===== src/rtl/servo_dispense_ctrl_if.sv =====
// Purpose: request/status bundle between a dispense requester and the servo controller.
// Latency: none, wires only.
// Backpressure: none; the requester watches busy and done.
interface servo_dispense_ctrl_if;
    logic       start;
    logic [3:0] coins;
    logic       abort;
    logic [8:0] angle;
    logic       busy;
    logic       done;
    logic [3:0] dispensed;

    // Requester side: issues jobs and abort, observes servo command and status
    modport master (
        output start, coins, abort,
        input  angle, busy, done, dispensed
    );

    // Controller side
    modport slave (
        input  start, coins, abort,
        output angle, busy, done, dispensed
    );
endinterface


===== src/rtl/servo_dispense_ctrl.sv =====
// Purpose: slew-limited servo sequencer pushing N coins (home->push->home per coin) with safe abort.
// Latency: start accepted on the first clk edge in IDLE; each step holds STEP_CYCLES, each end DWELL_CYCLES.
// Backpressure: start is ignored while busy; abort forces an orderly return to home.
module servo_dispense_ctrl #(
    parameter int STEP_CYCLES  = 200000,
    parameter int DWELL_CYCLES = 25000000,
    parameter int HOME_ANGLE   = 0,
    parameter int PUSH_ANGLE   = 90
) (
    input  logic                  clk,
    input  logic                  clr,
    servo_dispense_ctrl_if.slave  bus
);

    localparam logic [2:0] S_IDLE       = 3'd0;
    localparam logic [2:0] S_RAMP_OUT   = 3'd1;
    localparam logic [2:0] S_DWELL_OUT  = 3'd2;
    localparam logic [2:0] S_RAMP_BACK  = 3'd3;
    localparam logic [2:0] S_DWELL_BACK = 3'd4;
    localparam logic [2:0] S_DONE       = 3'd5;

    // Timers count down from N-1 to 0, so they only need to hold N-1.
    localparam int STEP_W  = (STEP_CYCLES  > 1) ? $clog2(STEP_CYCLES)  : 1;
    localparam int DWELL_W = (DWELL_CYCLES > 1) ? $clog2(DWELL_CYCLES) : 1;

    localparam logic [STEP_W-1:0]  STEP_RELOAD  = STEP_W'(STEP_CYCLES - 1);
    localparam logic [DWELL_W-1:0] DWELL_RELOAD = DWELL_W'(DWELL_CYCLES - 1);

    localparam logic [8:0] HOME_A = 9'(HOME_ANGLE);
    localparam logic [8:0] PUSH_A = 9'(PUSH_ANGLE);

    logic [2:0]         state;
    logic [2:0]         state_nxt;
    logic [8:0]         angle_q;
    logic [STEP_W-1:0]  step_cnt;
    logic [DWELL_W-1:0] dwell_cnt;
    logic [3:0]         target;
    logic [3:0]         disp_q;
    logic               abort_flag;

    logic [8:0] goal;
    logic       at_goal;
    logic       step_due;
    logic       dwell_due;
    logic       in_ramp;
    logic       active;
    logic       entering;

    // Goal is push while going out, home otherwise; direction comes from the compare,
    // so a push angle below home ramps downward without special casing.
    assign goal      = (state == S_RAMP_BACK) ? HOME_A : PUSH_A;
    assign at_goal   = (angle_q == goal);
    assign step_due  = (step_cnt == '0);
    assign dwell_due = (dwell_cnt == '0);
    assign in_ramp   = (state == S_RAMP_OUT) || (state == S_RAMP_BACK);
    assign active    = (state == S_RAMP_OUT) || (state == S_DWELL_OUT) ||
                       (state == S_RAMP_BACK) || (state == S_DWELL_BACK);
    assign entering  = (state_nxt != state);

    // Next-state decode; abort only cuts short the outbound half of a coin cycle
    always_comb begin
        state_nxt = state;
        case (state)
            S_IDLE: begin
                if (bus.start) begin
                    state_nxt = (bus.coins != 4'd0) ? S_RAMP_OUT : S_DONE;
                end
            end
            S_RAMP_OUT: begin
                if (bus.abort) begin
                    state_nxt = S_RAMP_BACK;
                end else if (at_goal) begin
                    state_nxt = S_DWELL_OUT;
                end
            end
            S_DWELL_OUT: begin
                if (bus.abort || dwell_due) begin
                    state_nxt = S_RAMP_BACK;
                end
            end
            S_RAMP_BACK: begin
                if (at_goal) begin
                    state_nxt = S_DWELL_BACK;
                end
            end
            S_DWELL_BACK: begin
                if (dwell_due) begin
                    // Live abort counts too: it is being latched on this same edge.
                    if ((disp_q == target) || abort_flag || bus.abort) begin
                        state_nxt = S_DONE;
                    end else begin
                        state_nxt = S_RAMP_OUT;
                    end
                end
            end
            S_DONE:  state_nxt = S_IDLE;
            default: state_nxt = S_IDLE;
        endcase
    end

    // State register
    always_ff @(posedge clk or negedge clr) begin
        if (!clr) begin
            state <= S_IDLE;
        end else begin
            state <= state_nxt;
        end
    end

    // Step and dwell timers: both reload on any state change, otherwise run in their own states
    always_ff @(posedge clk or negedge clr) begin
        if (!clr) begin
            step_cnt  <= '0;
            dwell_cnt <= '0;
        end else if (entering) begin
            step_cnt  <= STEP_RELOAD;
            dwell_cnt <= DWELL_RELOAD;
        end else if (in_ramp) begin
            step_cnt  <= step_due ? STEP_RELOAD : step_cnt - 1'b1;
        end else if ((state == S_DWELL_OUT) || (state == S_DWELL_BACK)) begin
            dwell_cnt <= dwell_cnt - 1'b1;
        end
    end

    // Angle command: one degree toward the goal per expired step, never past it
    always_ff @(posedge clk or negedge clr) begin
        if (!clr) begin
            angle_q <= HOME_A;
        end else if (in_ramp && !entering && step_due && !at_goal) begin
            angle_q <= (angle_q < goal) ? angle_q + 9'd1 : angle_q - 9'd1;
        end
    end

    // Job bookkeeping: target and count on accept, count on a completed push dwell
    always_ff @(posedge clk or negedge clr) begin
        if (!clr) begin
            target <= 4'd0;
            disp_q <= 4'd0;
        end else if ((state == S_IDLE) && bus.start) begin
            target <= bus.coins;
            disp_q <= 4'd0;
        end else if ((state == S_DWELL_OUT) && dwell_due && !bus.abort &&
                     (disp_q != 4'd15)) begin
            disp_q <= disp_q + 4'd1;
        end
    end

    // Abort flag: set by abort in any motion state, cleared as the job returns to IDLE
    always_ff @(posedge clk or negedge clr) begin
        if (!clr) begin
            abort_flag <= 1'b0;
        end else if (state_nxt == S_IDLE) begin
            abort_flag <= 1'b0;
        end else if (active && bus.abort) begin
            abort_flag <= 1'b1;
        end
    end

    assign bus.angle     = angle_q;
    assign bus.busy      = (state != S_IDLE);
    assign bus.done      = (state == S_DONE);
    assign bus.dispensed = disp_q;

endmodule

===== src/flat_wrapper.sv =====
// flat-port wrapper written by rule: the top's interface ports become plain ports
module servo_dispense_ctrl_flat 
#(
    parameter int STEP_CYCLES  = 200000,
    parameter int DWELL_CYCLES = 25000000,
    parameter int HOME_ANGLE   = 0,
    parameter int PUSH_ANGLE   = 90
)
  (clk, clr, bus_start, bus_coins, bus_abort, bus_angle, bus_busy, bus_done, bus_dispensed);
  servo_dispense_ctrl_if bus_i ();
  input  logic clk;
  input  logic clr;
  input wire logic [$bits(bus_i.start)-1:0] bus_start;
  input wire logic [$bits(bus_i.coins)-1:0] bus_coins;
  input wire logic [$bits(bus_i.abort)-1:0] bus_abort;
  output wire logic [$bits(bus_i.angle)-1:0] bus_angle;
  output wire logic [$bits(bus_i.busy)-1:0] bus_busy;
  output wire logic [$bits(bus_i.done)-1:0] bus_done;
  output wire logic [$bits(bus_i.dispensed)-1:0] bus_dispensed;
  assign bus_i.start = bus_start;
  assign bus_i.coins = bus_coins;
  assign bus_i.abort = bus_abort;
  assign bus_angle = bus_i.angle;
  assign bus_busy = bus_i.busy;
  assign bus_done = bus_i.done;
  assign bus_dispensed = bus_i.dispensed;
  servo_dispense_ctrl #(.STEP_CYCLES(STEP_CYCLES), .DWELL_CYCLES(DWELL_CYCLES), .HOME_ANGLE(HOME_ANGLE), .PUSH_ANGLE(PUSH_ANGLE)) u_core (.clk(clk), .clr(clr), .bus(bus_i));
endmodule

===== config.mk =====
export PLATFORM = asap7
export DESIGN_NAME = servo_dispense_ctrl_flat
export DESIGN_NICKNAME = d
export VERILOG_FILES = /design/src/rtl/servo_dispense_ctrl_if.sv /design/src/rtl/servo_dispense_ctrl.sv /design/src/flat_wrapper.sv
export SDC_FILE = /design/constraint.sdc
export NUM_CORES = 1
export LEC_CHECK = 0
export BUFFER_PORTS_ARGS = -buffer_cell BUFx2_ASAP7_75t_R
export CAP_MARGIN = 20
export CORE_ASPECT_RATIO = 1.25
export CORE_MARGIN = 2
export CORE_UTILIZATION = 50
export CORNER = BC
export DETAILED_ROUTE_END_ITERATION = 16
export GPL_ROUTABILITY_DRIVEN = 0
export GPL_TIMING_DRIVEN = 0
export PLACE_DENSITY_LB_ADDON = 0.08
export SLEW_MARGIN = 10
export SYNTH_ARGS = -nofsm -noshare
export SYNTH_HDL_FRONTEND = slang
export SYNTH_SLANG_ARGS = --single-unit

===== constraint.sdc =====
# times in ps, capacitances in fF
create_clock -name clk -period 393 [get_ports clk]
set_input_delay 19.65 -clock clk [delete_from_list [all_inputs] [get_ports clk]]
set_output_delay 19.65 -clock clk [all_outputs]
set_load 1 [all_outputs]

======== Yosys cells after proc, flatten, opt, wreduce, memory -nomap -nowiden ========
Cells that the tools add are included.
operators by class
  add/sub/neg operators ................... 5
  magnitude comparators ................... 1
  equal/unequal tests ..................... 10
  mux-type cells .......................... 21
  reductions and logical operators ........ 30
operators by type and width
  cell                     number
  $mux W25                 3
  $mux W18                 3
  $logic_not A25 Y1        1
  $sub A25 B1 Y25 const B  1
  $mux W3                  8
  $logic_not A18 Y1        1
  $sub A18 B1 Y18 const B  1
  $pmux W3 S5              1
  $add A9 B1 Y9 const B    1
  $eq A9 B9 Y1             1
  $lt A9 B9 Y1             1
  $mux W9                  1
  $sub A9 B1 Y9 const B    1
  $logic_and A1 B1 Y1      8
  $logic_or A1 B1 Y1       8
  $mux W4                  2
  $reduce_bool A2 Y1       4
  $mux W7                  1
  $eq A3 B2 Y1 const B     2
  $eq A3 B3 Y1 const B     2
  $logic_not A3 Y1         2
  $add A4 B1 Y4 const B    1
  $eq A4 B4 Y1             1
  $ne A4 B4 Y1 const B     1
  8 further kinds          11
word-level totals
  register bits after elaboration ......... 64
  input bits .............................. 8
  output and inout bits ................... 15
  word-level logic and storage cells ...... 74

======== Logic depth before layout (Yosys ltp) ========
Gate-level depths: netlist of run 1.
  depth after elaboration ................. 11
  gate-level depth with buffers ........... 10
  mapped depth without buffers ............ 9

======== Least setup slack after synthesis of run 1 ========
OpenSTA, ideal clock, no wires.
  path kind ............................... register to register
  from .................................... register u_core.angle_q[2] (netlist: u_core.bus.angle[2])
  to ...................................... register u_core.angle_q[8] (netlist: u_core.bus.angle[8])
  library setup time ...................... 15.3 ps
  data arrival time ....................... 273.1 ps
  data required time ...................... 377.7 ps
  slack ................................... 104.6 ps
  stages on the path, launching flop included .. 11
  buffers on the path ..................... 1
  clock period less this slack ............ 288.4 ps
  cells stage by stage .................... DFFASRHQNx1 BUFx2 AO211x2 AO21x1 AND2x2 INVx1 FAx1 NOR2x1 AO22x1 OR5x1 OAI21x1
between the ends
  cells in the longest elaborated chain, start to end .. 9
  elaborated cells between the ends (all ways) .. 15
  those cells by class .................... add/sub (2); order compare (1); eq/ne (2); mux (5); reduce/logical (5)
ends and longest elaborated chain
  element                            line                        RTL
  from (decl)                        servo_dispense_ctrl.sv:34   logic [8:0] angle_q;
  from (signal assigned)             servo_dispense_ctrl.sv:130  angle_q <= (angle_q < goal) ? angle_q + 9'd1 : angle_q - 9'd1;
  $eq A9 B9 Y1                       servo_dispense_ctrl.sv:52   assign at_goal = (angle_q == goal);
  $mux W3                            servo_dispense_ctrl.sv:72   end else if (at_goal) begin
  $mux W3                            servo_dispense_ctrl.sv:70   if (bus.abort) begin
  $pmux W3 S5                        servo_dispense_ctrl.sv:63   case (state)
  $ne A3 B3 Y1                       servo_dispense_ctrl.sv:58   assign entering = (state_nxt != state);
  $logic_not A1 Y1                   servo_dispense_ctrl.sv:129  end else if (in_ramp && !entering && step_due && !at_goal) begin
  $logic_and A1 B1 Y1 (3 in series)  servo_dispense_ctrl.sv:129
Several ways; a longest one is shown, not always the timed one.
A chain may end at the register's enable or synchronous reset.

======== Worst setup path in the final report of run 1 ========
Same ends and word-level chain as after synthesis.

==> flow_summary.json, run 1 <==
{
  "comb_power_share": 0.283,
  "synth-async-reset-ratio": 1.00,
  "synth_cell_type_count": 42,
  "fmax_mhz": 3110,
  "p_leak_nw": 46.5,
  "ant_nets": 0,
  "hold_ws_ps": 3.29,
  "design.core.area_um2": 119,
  "insertion_delay_ps": 47,
  "path_clk_slew_ps": 16,
  "synth_flop_cell": "DFFASRHQNx1",
  "critPathMaxFanout": 10,
  "crit_arrival_ps": 354,
  "drtIter0Drc": 140,
  "area_growth_syn_to_layout_pct": 15.4,
  "clock_power_share": 0.328,
  "grt_usage": 0.0565,
  "dieHeight_um": 16.4,
  "status": "completed",
  "p_total_uw": 606,
  "cts_root_buffer": "BUFx4",
  "hold_violations": 0,
  "drv_slew": 0,
  "fin_cells": 590,
  "period_needed_ps": 322,
  "port_buffers": 22,
  "hold_class": "in2reg",
  "switchingPower_uw": 173,
  "finClkSkew_ps": 3.01,
  "syn_avg_cell_area_um2": 0.157,
  "finalSetupViolations": 0,
  "routedWlPerCell_um": 1.73,
  "diodes": 0,
  "timing.rr.start": "u_core.bus.angle[2]",
  "dp_hpwl_um": 740,
  "avgViaCountPerCell": 6.44,
  "dieArea_um2": 228,
  "cts_tree": "done",
  "ir_drop_uv": 2640,
  "swShare": 0.285,
  "cp-end-kind": "flop",
  "maxCapViolations": 0,
  "route.detailed.drc": 0,
  "crit_type": "reg2reg",
  "ios": 23,
  "rsz0062_at_grt": "no",
  "r2r_slack_ps": 71,
  "rows": 45,
  "grt_first_pass_wirelength_mm": 1.70,
  "worst_pin_slew_ps": 213,
  "fin_crit_sh": 0.819,
  "final_cell_mix": "64 x DFFASRHQNx1, 64 x TIEHIx1, 41 x BUFx2",
  "clockBufferDepth": 2,
  "die_w_um": 13.9,
  "syn_inst": 391,
  "grt_max_degree": 65,
  "seqPwrFrac": 0.390,
  "cts_resized": 0,
  "worst_r2r_path_depth": 10,
  "gr-total-overflow": 0,
  "drive_above_1_share": 0.400,
  "grt_pass1_vias": 3681,
  "min_from": "bus_abort",
  "cts_buffers": 9,
  "wl_m2_um": 379,
  "fin_tns_setup_ps": 0,
  "min_path_cells": 4,
  "wl_mm": 1.02,
  "fin_util": 0.593,
  "start_util": 0.514,
  "wl_m3_um": 538,
  "rr_endpoint": "u_core.bus.angle[8]",
  "seq_area_frac_synth": 0.396,
  "powerDensity_nw_per_um2": 8560,
  "synthesis.area_um2": 61.3,
  "drtPass1Iterations": 4,
  "nNetsFinal": 504,
  "vias": 3798,
  "relSlewSlack": 0.334,
  "m4WireLength_um": 81,
  "ys_ff_latch": 64,
  "worstHoldEndpoint": "u_core.abort_flag",
  "cp-start-kind": "flop",
  "fillers": 624,
  "yosysWarnings": 1,
  "cts_max_level": 3,
  "internal_power_uw": 433,
  "place_inst": 566,
  "cts.sinks": 64,
  "critPathRequiredTime_ps": 425,
  "cts_setup_buffers": 0
}
-- synthesized netlist by cell type (3+ instances only) --
cell type	count	area, um2
NAND2x1	15	1.31
NOR2x1	22	1.92
AND5x1	9	1.05
OR2x2	6	0.525
OR4x1	7	0.714
AND2x2	29	2.54
AOI21x1	6	0.700
AND4x1	15	1.53
INVx1	28	1.22
AO221x1	3	0.437
BUFx2	8	0.583
OR3x1	5	0.437
AO21x1	20	1.75
OR2x6	25	4.37
BUFx12f	4	1.05
DFFASRHQNx1	64	24.3
OAI21x1	4	0.467
XNOR2x2	37	5.93
XOR2x2	10	1.60
AND3x1	26	2.27
OR2x4	3	0.350
BUFx6f	4	0.583
OA21x2	10	1.02
OA22x2	3	0.437
AND4x2	3	0.350
-- state kept, by name, summed over array words and instances (netlist names) --
register / count
u_core.abort_flag: 1
u_core.step_cnt: 18
u_core.dwell_cnt: 25
u_core.state: 3
u_core.bus.dispensed: 4
u_core.bus.angle: 9
u_core.target: 4
-- cells by family after synthesis --
group / synth area share
simple gates: 0.315
flops: 0.396
compound gates: 0.104
xor+xnor: 0.123
buf+inv: 0.0580
fa+ha+maj: 0.00333
other cells: 0.000713
-- area by class of cell --
type	instances	area (um2)	area share
Tie cell	64	2.80	0.0396
Timing Repair Buffer	30	2.19	0.0309
Tap cell	90	2.62	0.0371
Clock buffer	15	1.78	0.0251
Inverter	28	1.22	0.0173
Sequential cell	64	24.3	0.343
Buffer	17	2.33	0.0330
Multi-Input combinational cell	281	33.5	0.473
Clock inverter	1	0.0875	0.00124
-- repair_timing --
item / 4_1_cts / 5_1_grt
hold endpoints to repair: 4 / 0
endpoints found under the setup margin: 0 / 0
hold buffers: 8 / 0
-- power groups by stage --
stage | combinational (mW) | clock, mW | sequential (mW)
6_report | 0.171 | 0.198 | 0.236
5_1_grt | 0.177 | 0.210 | 0.238
4_1_cts | 0.172 | 0.202 | 0.236
3_5_place_dp | 0.169 | 0 | 0.242
3_3_place_gp | 0.169 | 0 | 0.241
2_1_floorplan | 0.153 | 0 | 0.238
-- worst max-delay path, stage by stage, from the launching register on --
cell	delay (ps)
DFFASRHQNx1	40
BUFx2	25
AO211x2	25
AO21x1	21
AND2x2	21
INVx1	27
FAx1	49
NOR2x1	24
AO22x1	30
OR5x1	36
OAI21x1	7
-- how the worst max path moves through the flow --
stage / start / end / slack [ps] / cells after the start
6_report: u_core.bus.angle[2] / u_core.bus.angle[8] / 71 / 10
5_1_grt: u_core.bus.angle[2] / u_core.bus.angle[8] / 63 / 10
4_1_cts: u_core.bus.angle[2] / u_core.bus.angle[8] / 74 / 10
3_5_place_dp: u_core.bus.angle[2] / u_core.bus.angle[8] / 78 / 10
3_3_place_gp: u_core.bus.angle[2] / u_core.bus.angle[8] / 79 / 10
2_1_floorplan: u_core.bus.angle[2] / u_core.bus.angle[8] / 105 / 10
-- metal layers --
metal / up-vias / share of wire / global-route usage
M4: 21 / 0.079 / 0.0229
M3: 150 / 0.53 / 0.121
M1: 1475 / - / -
M7: - / 0 / 0
M6: 0 / 0 / 0
M2: 2152 / 0.37 / 0.113
M5: 0 / 0.023 / 0.0165
-- per-stage QoR --
stage | cell area, um2 | worst slack, ps
final | 70.8 | 71.3
after global routing | 70.8 | 62.9
after detailed placement | 68.3 | 77.8
after CTS | 70.8 | 74.0
after floorplan | 64.1 | 105
after global placement | 68.3 | 79.2
No activity file was read; power rests on OpenSTA's default activity.
==> run 2, diff against run 1 <==
- clock period: 393 -> 320 ps (I/O delays scaled with it)
==> flow_summary.json, run 2 (same netlist as run 1, synthesis figures left out) <==
{
  "finClkSkew_ps": 3.25,
  "rows": 45,
  "ant_nets": 0,
  "cts_max_level": 3,
  "die_w_um": 13.9,
  "final_cell_mix": "64 x DFFASRHQNx1, 64 x TIEHIx1, 42 x BUFx2",
  "cts_tree": "done",
  "grt_usage": 0.0565,
  "finalSetupViolations": 0,
  "cts.sinks": 64,
  "start_util": 0.514,
  "timing.rr.start": "u_core.bus.angle[2]",
  "wl_m2_um": 375,
  "nNetsFinal": 506,
  "min_from": "bus_coins[0]",
  "path_clk_slew_ps": 16,
  "critPathMaxFanout": 10,
  "wl_mm": 1.02,
  "crit_type": "reg2reg",
  "drtIter0Drc": 138,
  "vias": 3786,
  "wl_m3_um": 540,
  "powerDensity_nw_per_um2": 10500,
  "dieHeight_um": 16.4,
  "m4WireLength_um": 82,
  "status": "completed",
  "diodes": 0,
  "ir_drop_uv": 3260,
  "fmax_mhz": 3290,
  "dieArea_um2": 228,
  "design.core.area_um2": 119,
  "crit_arrival_ps": 336,
  "fin_crit_sh": 0.951,
  "setup_slack_ps": 15.8,
  "post-place-ws_ps": 4.80,
  "p_total_uw": 744,
  "r2r_slack_ps": 16,
  "critPathRequiredTime_ps": 352,
  "area_growth_syn_to_layout_pct": 15.6,
  "grt_max_degree": 65,
  "drive_above_1_share": 0.402,
  "grt_first_pass_wirelength_mm": 1.70,
  "drv_slew": 0,
  "cts_buffers": 9,
  "maxCapViolations": 0,
  "rsz0062_at_grt": "no",
  "routedWlPerCell_um": 1.73,
  "ios": 23,
  "place_inst": 566,
  "worst_pin_slew_ps": 212,
  "dp_hpwl_um": 740,
  "insertion_delay_ps": 47,
  "hold_class": "in2reg",
  "hold_violations": 0,
  "largest-register": "u_core.dwell_cnt",
  "fin_tns_setup_ps": 0,
  "p_leak_nw": 46.6,
  "cts_root_buffer": "BUFx4",
  "relSlewSlack": 0.337,
  "clockBufferDepth": 2,
  "final_area_um2": 70.9,
  "port_buffers": 22,
  "route.detailed.drc": 0,
  "fin_cells": 592,
  "gr-total-overflow": 0,
  "period_needed_ps": 304,
  "fillers": 622,
  "grt_pass1_vias": 3687,
  "largest_reg_flops": 25,
  "placedInstanceArea_um2": 68.3,
  "cp-end-kind": "flop",
  "cp-start-kind": "flop",
  "crit_path_start": "u_core.bus.angle[2]",
  "avgViaCountPerCell": 6.40,
  "drtPass1Iterations": 4
}
[run 2: changes by cell type in the layout (fill, tap and decap cells not counted)]
cell / before / now
BUFx2: 41 / 42
BUFx3: 0 / 1
[run 2: path summary, 6_finish.rpt]
path	depth (start not counted)	endpoint
worst max-delay path	10	u_core.bus.angle[8]
worst min-delay path	4	u_core.target[0]
worst max register to register	10	u_core.bus.angle[8]
worst min register to register	1	u_core.bus.angle[8]
max in group asynchronous	1	u_core.state[1]
min in group asynchronous	1	u_core.step_cnt[14]
[run 2: critical path, stage by stage, from the launching register on]
cell	delay (ps)
DFFASRHQNx1	40
BUFx2	25
AO211x2	25
AO21x1	21
AND2x2	21
INVx1	27
FAx1	36
NOR2x1	20
AO22x1	29
OR5x1	36
OAI21x1	7
[run 2: metal layers]
metal,track usage,up-vias,share of wire
M7,0,-,0
M6,0,0,0
M5,0.0165,0,0.023
M4,0.0222,22,0.080
M3,0.121,148,0.53
M2,0.114,2137,0.37
M1,-,1479,-
[run 2: where the power goes]
group	internal (mW)	total, mW	switching [mW]
clock	0.136	0.244	0.107
combinational	0.131	0.211	0.0799
sequential	0.265	0.290	0.0250
total	0.532	0.744	0.212
[run 2: cell type report]
type,count,area [um2],share of cell area
multi-input combinational,281,33.5,0.472
sequential,64,24.3,0.342
tie,64,2.80,0.0395
tap,90,2.62,0.0370
timing repair buffer,32,2.35,0.0331
buffer,17,2.33,0.0329
clock buffer,15,1.78,0.0251
inverter,28,1.22,0.0173
clock inverter,1,0.0875,0.00123
[run 2: what timing repair did]
action,CTS,global route
endpoints found under the setup margin,0,1
hold endpoints to repair,5,0
resized for setup,0,0
setup buffers,0,1
hold buffers,9,0
[run 2: through the flow]
stage	utilization	hold WS, ps
after floorplan	-	-0.903
after global placement	0.572	31.8
after detailed placement	0.572	32.1
after CTS	0.593	4.53
after global routing	0.594	3.87
final	0.594	5.82
==> run 3, diff against run 2 <==
==> constraint.sdc (replaced) <==
# times in ps, capacitances in fF
create_clock -name clk -period 320 [get_ports clk]
set_input_delay 48 -clock clk [delete_from_list [all_inputs] [get_ports clk]]
set_output_delay 48 -clock clk [all_outputs]
set_load 1 [all_outputs]
==> flow_summary.json, run 3 (same netlist as run 1, synthesis figures left out) <==
{
  "status": "completed",
  "highest_layer": "M5",
  "period_needed_ps": 304,
  "cp-end-kind": "flop",
  "fin_util": 0.588,
  "fmax_mhz": 3290,
  "gr-total-overflow": 0,
  "start_util": 0.514,
  "wl_m2_um": 374,
  "powerDensity_nw_per_um2": 10600,
  "ant_nets": 0,
  "cts_resized": 0,
  "cp-start-kind": "flop",
  "diodes": 0,
  "cp_slowest_cell": "DFFASRHQNx1",
  "die_w_um": 13.9,
  "path_clk_slew_ps": 16,
  "wl_m3_um": 538,
  "route.detailed.drc": 0,
  "critPathMaxFanout": 10,
  "critPathRequiredTime_ps": 352,
  "cts_root_buffer": "BUFx4",
  "cts_tree": "done",
  "switchingPower_uw": 211,
  "finalSetupViolations": 0,
  "seqPwrFrac": 0.391,
  "drv_slew": 0,
  "grt_pass1_vias": 3647,
  "hold_violations": 0,
  "fin_crit_sh": 0.950,
  "avgViaCountPerCell": 6.45,
  "cp_cell_sequence": "BUFx2 > AO211x2 > AO21x1 > AND2x2 > INVx1 > FAx1 > NOR2x1 > AO22x1 > OR5x1 > OAI21x1",
  "hold_buffers": 0,
  "worst_pin_slew_ps": 214,
  "largest-register": "u_core.dwell_cnt",
  "ios": 23,
  "comb_power_share": 0.281,
  "nNetsFinal": 497,
  "maxCapViolations": 0,
  "dieArea_um2": 228,
  "area_growth_syn_to_layout_pct": 14.6,
  "p_leak_nw": 46.2,
  "crit_type": "reg2reg",
  "relSlewSlack": 0.331,
  "hold_class": "in2reg",
  "drtPass1Iterations": 4,
  "cts_max_level": 3,
  "rsz0062_at_grt": "no",
  "drtIter0Drc": 152,
  "port_buffers": 22,
  "worst_path_largest_cell_delay_ps": 40,
  "design.core.area_um2": 119,
  "dieHeight_um": 16.4,
  "internal_power_uw": 530,
  "largest_reg_flops": 25,
  "swShare": 0.285,
  "fin_cells": 583,
  "p_total_uw": 742,
  "post-place-ws_ps": 4.80,
  "rows": 45,
  "vias": 3758,
  "routedWlPerCell_um": 1.75,
  "crit_arrival_ps": 337,
  "grt_usage": 0.0562,
  "grt_first_pass_wirelength_mm": 1.69,
  "cts.sinks": 64,
  "finClkSkew_ps": 3.08,
  "setup_slack_ps": 15.9,
  "m4WireLength_um": 83,
  "final_cell_mix": "64 x DFFASRHQNx1, 64 x TIEHIx1, 37 x XNOR2x2",
  "ir_drop_uv": 3260,
  "insertion_delay_ps": 47,
  "wl_mm": 1.02,
  "fin_tns_setup_ps": 0,
  "place_inst": 566,
  "dp_hpwl_um": 740,
  "clock_power_share": 0.328,
  "cts_buffers": 9,
  "drive_above_1_share": 0.391,
  "clockBufferDepth": 2,
  "grt_max_degree": 65
}
-- run 3: final timing paths --
kind	slack, ps	startpoint	depth (start not counted)	to
worst max-delay path	16	u_core.bus.angle[2]	10	u_core.bus.angle[8]
worst min-delay path	14	bus_coins[0]	2	u_core.target[0]
worst max register to register	16	u_core.bus.angle[2]	10	u_core.bus.angle[8]
worst min register to register	41	u_core.bus.angle[8]	1	u_core.bus.angle[8]
max in group asynchronous	233	clr	1	u_core.state[1]
min in group asynchronous	46	clr	1	u_core.step_cnt[14]
-- run 3: power by group through the flow --
stage	clock [mW]	sequential, mW	combinational (mW)
3_5_place_dp	0	0.297	0.208
6_report	0.243	0.290	0.208
3_3_place_gp	0	0.296	0.207
4_1_cts	0.248	0.290	0.209
2_1_floorplan	0	0.293	0.188
5_1_grt	0.257	0.292	0.216
-- run 3: critical path: cells and delay by family (launching register included) --
kind,cells,cell delay (ps)
AOI/OAI and AO/OA,4,82
and+or+nand+nor,3,77
buffers and inverters,2,52
DFF,1,40
adders and majority gates,1,36
-- run 3: per-layer routing --
metal,track usage,vias up
M1,-,1461
M2,0.113,2126
M3,0.120,148
M4,0.0234,23
M5,0.0160,0
M6,0,0
M7,0,-
-- run 3: what timing repair did --
action,4_1_cts,5_1_grt
setup buffers,0,1
endpoints found under the hold margin,0,0
endpoints found under the setup margin,0,1
-- run 3: cell type report --
type                            instances  area [um2]
Multi-Input combinational cell        281        33.5
Inverter                               28        1.22
Timing Repair Buffer                   23        1.69
Tie cell                               64        2.80
Clock inverter                          1      0.0875
Sequential cell                        64        24.3
Fill cell                             629        49.1
Clock buffer                           15        1.78
Buffer                                 17        2.33
Tap cell                               90        2.62
-- run 3: per-stage QoR --
| step | instance area [um2] | hold WS [ps] |
|---|---|---|
| final | 70.3 | 13.8 |
| after global routing | 70.3 | 11.6 |
| after CTS | 70.2 | 12.7 |
| after detailed placement | 68.3 | 41.0 |
| after global placement | 68.3 | 40.2 |
| after floorplan | 64.1 | 31.1 |
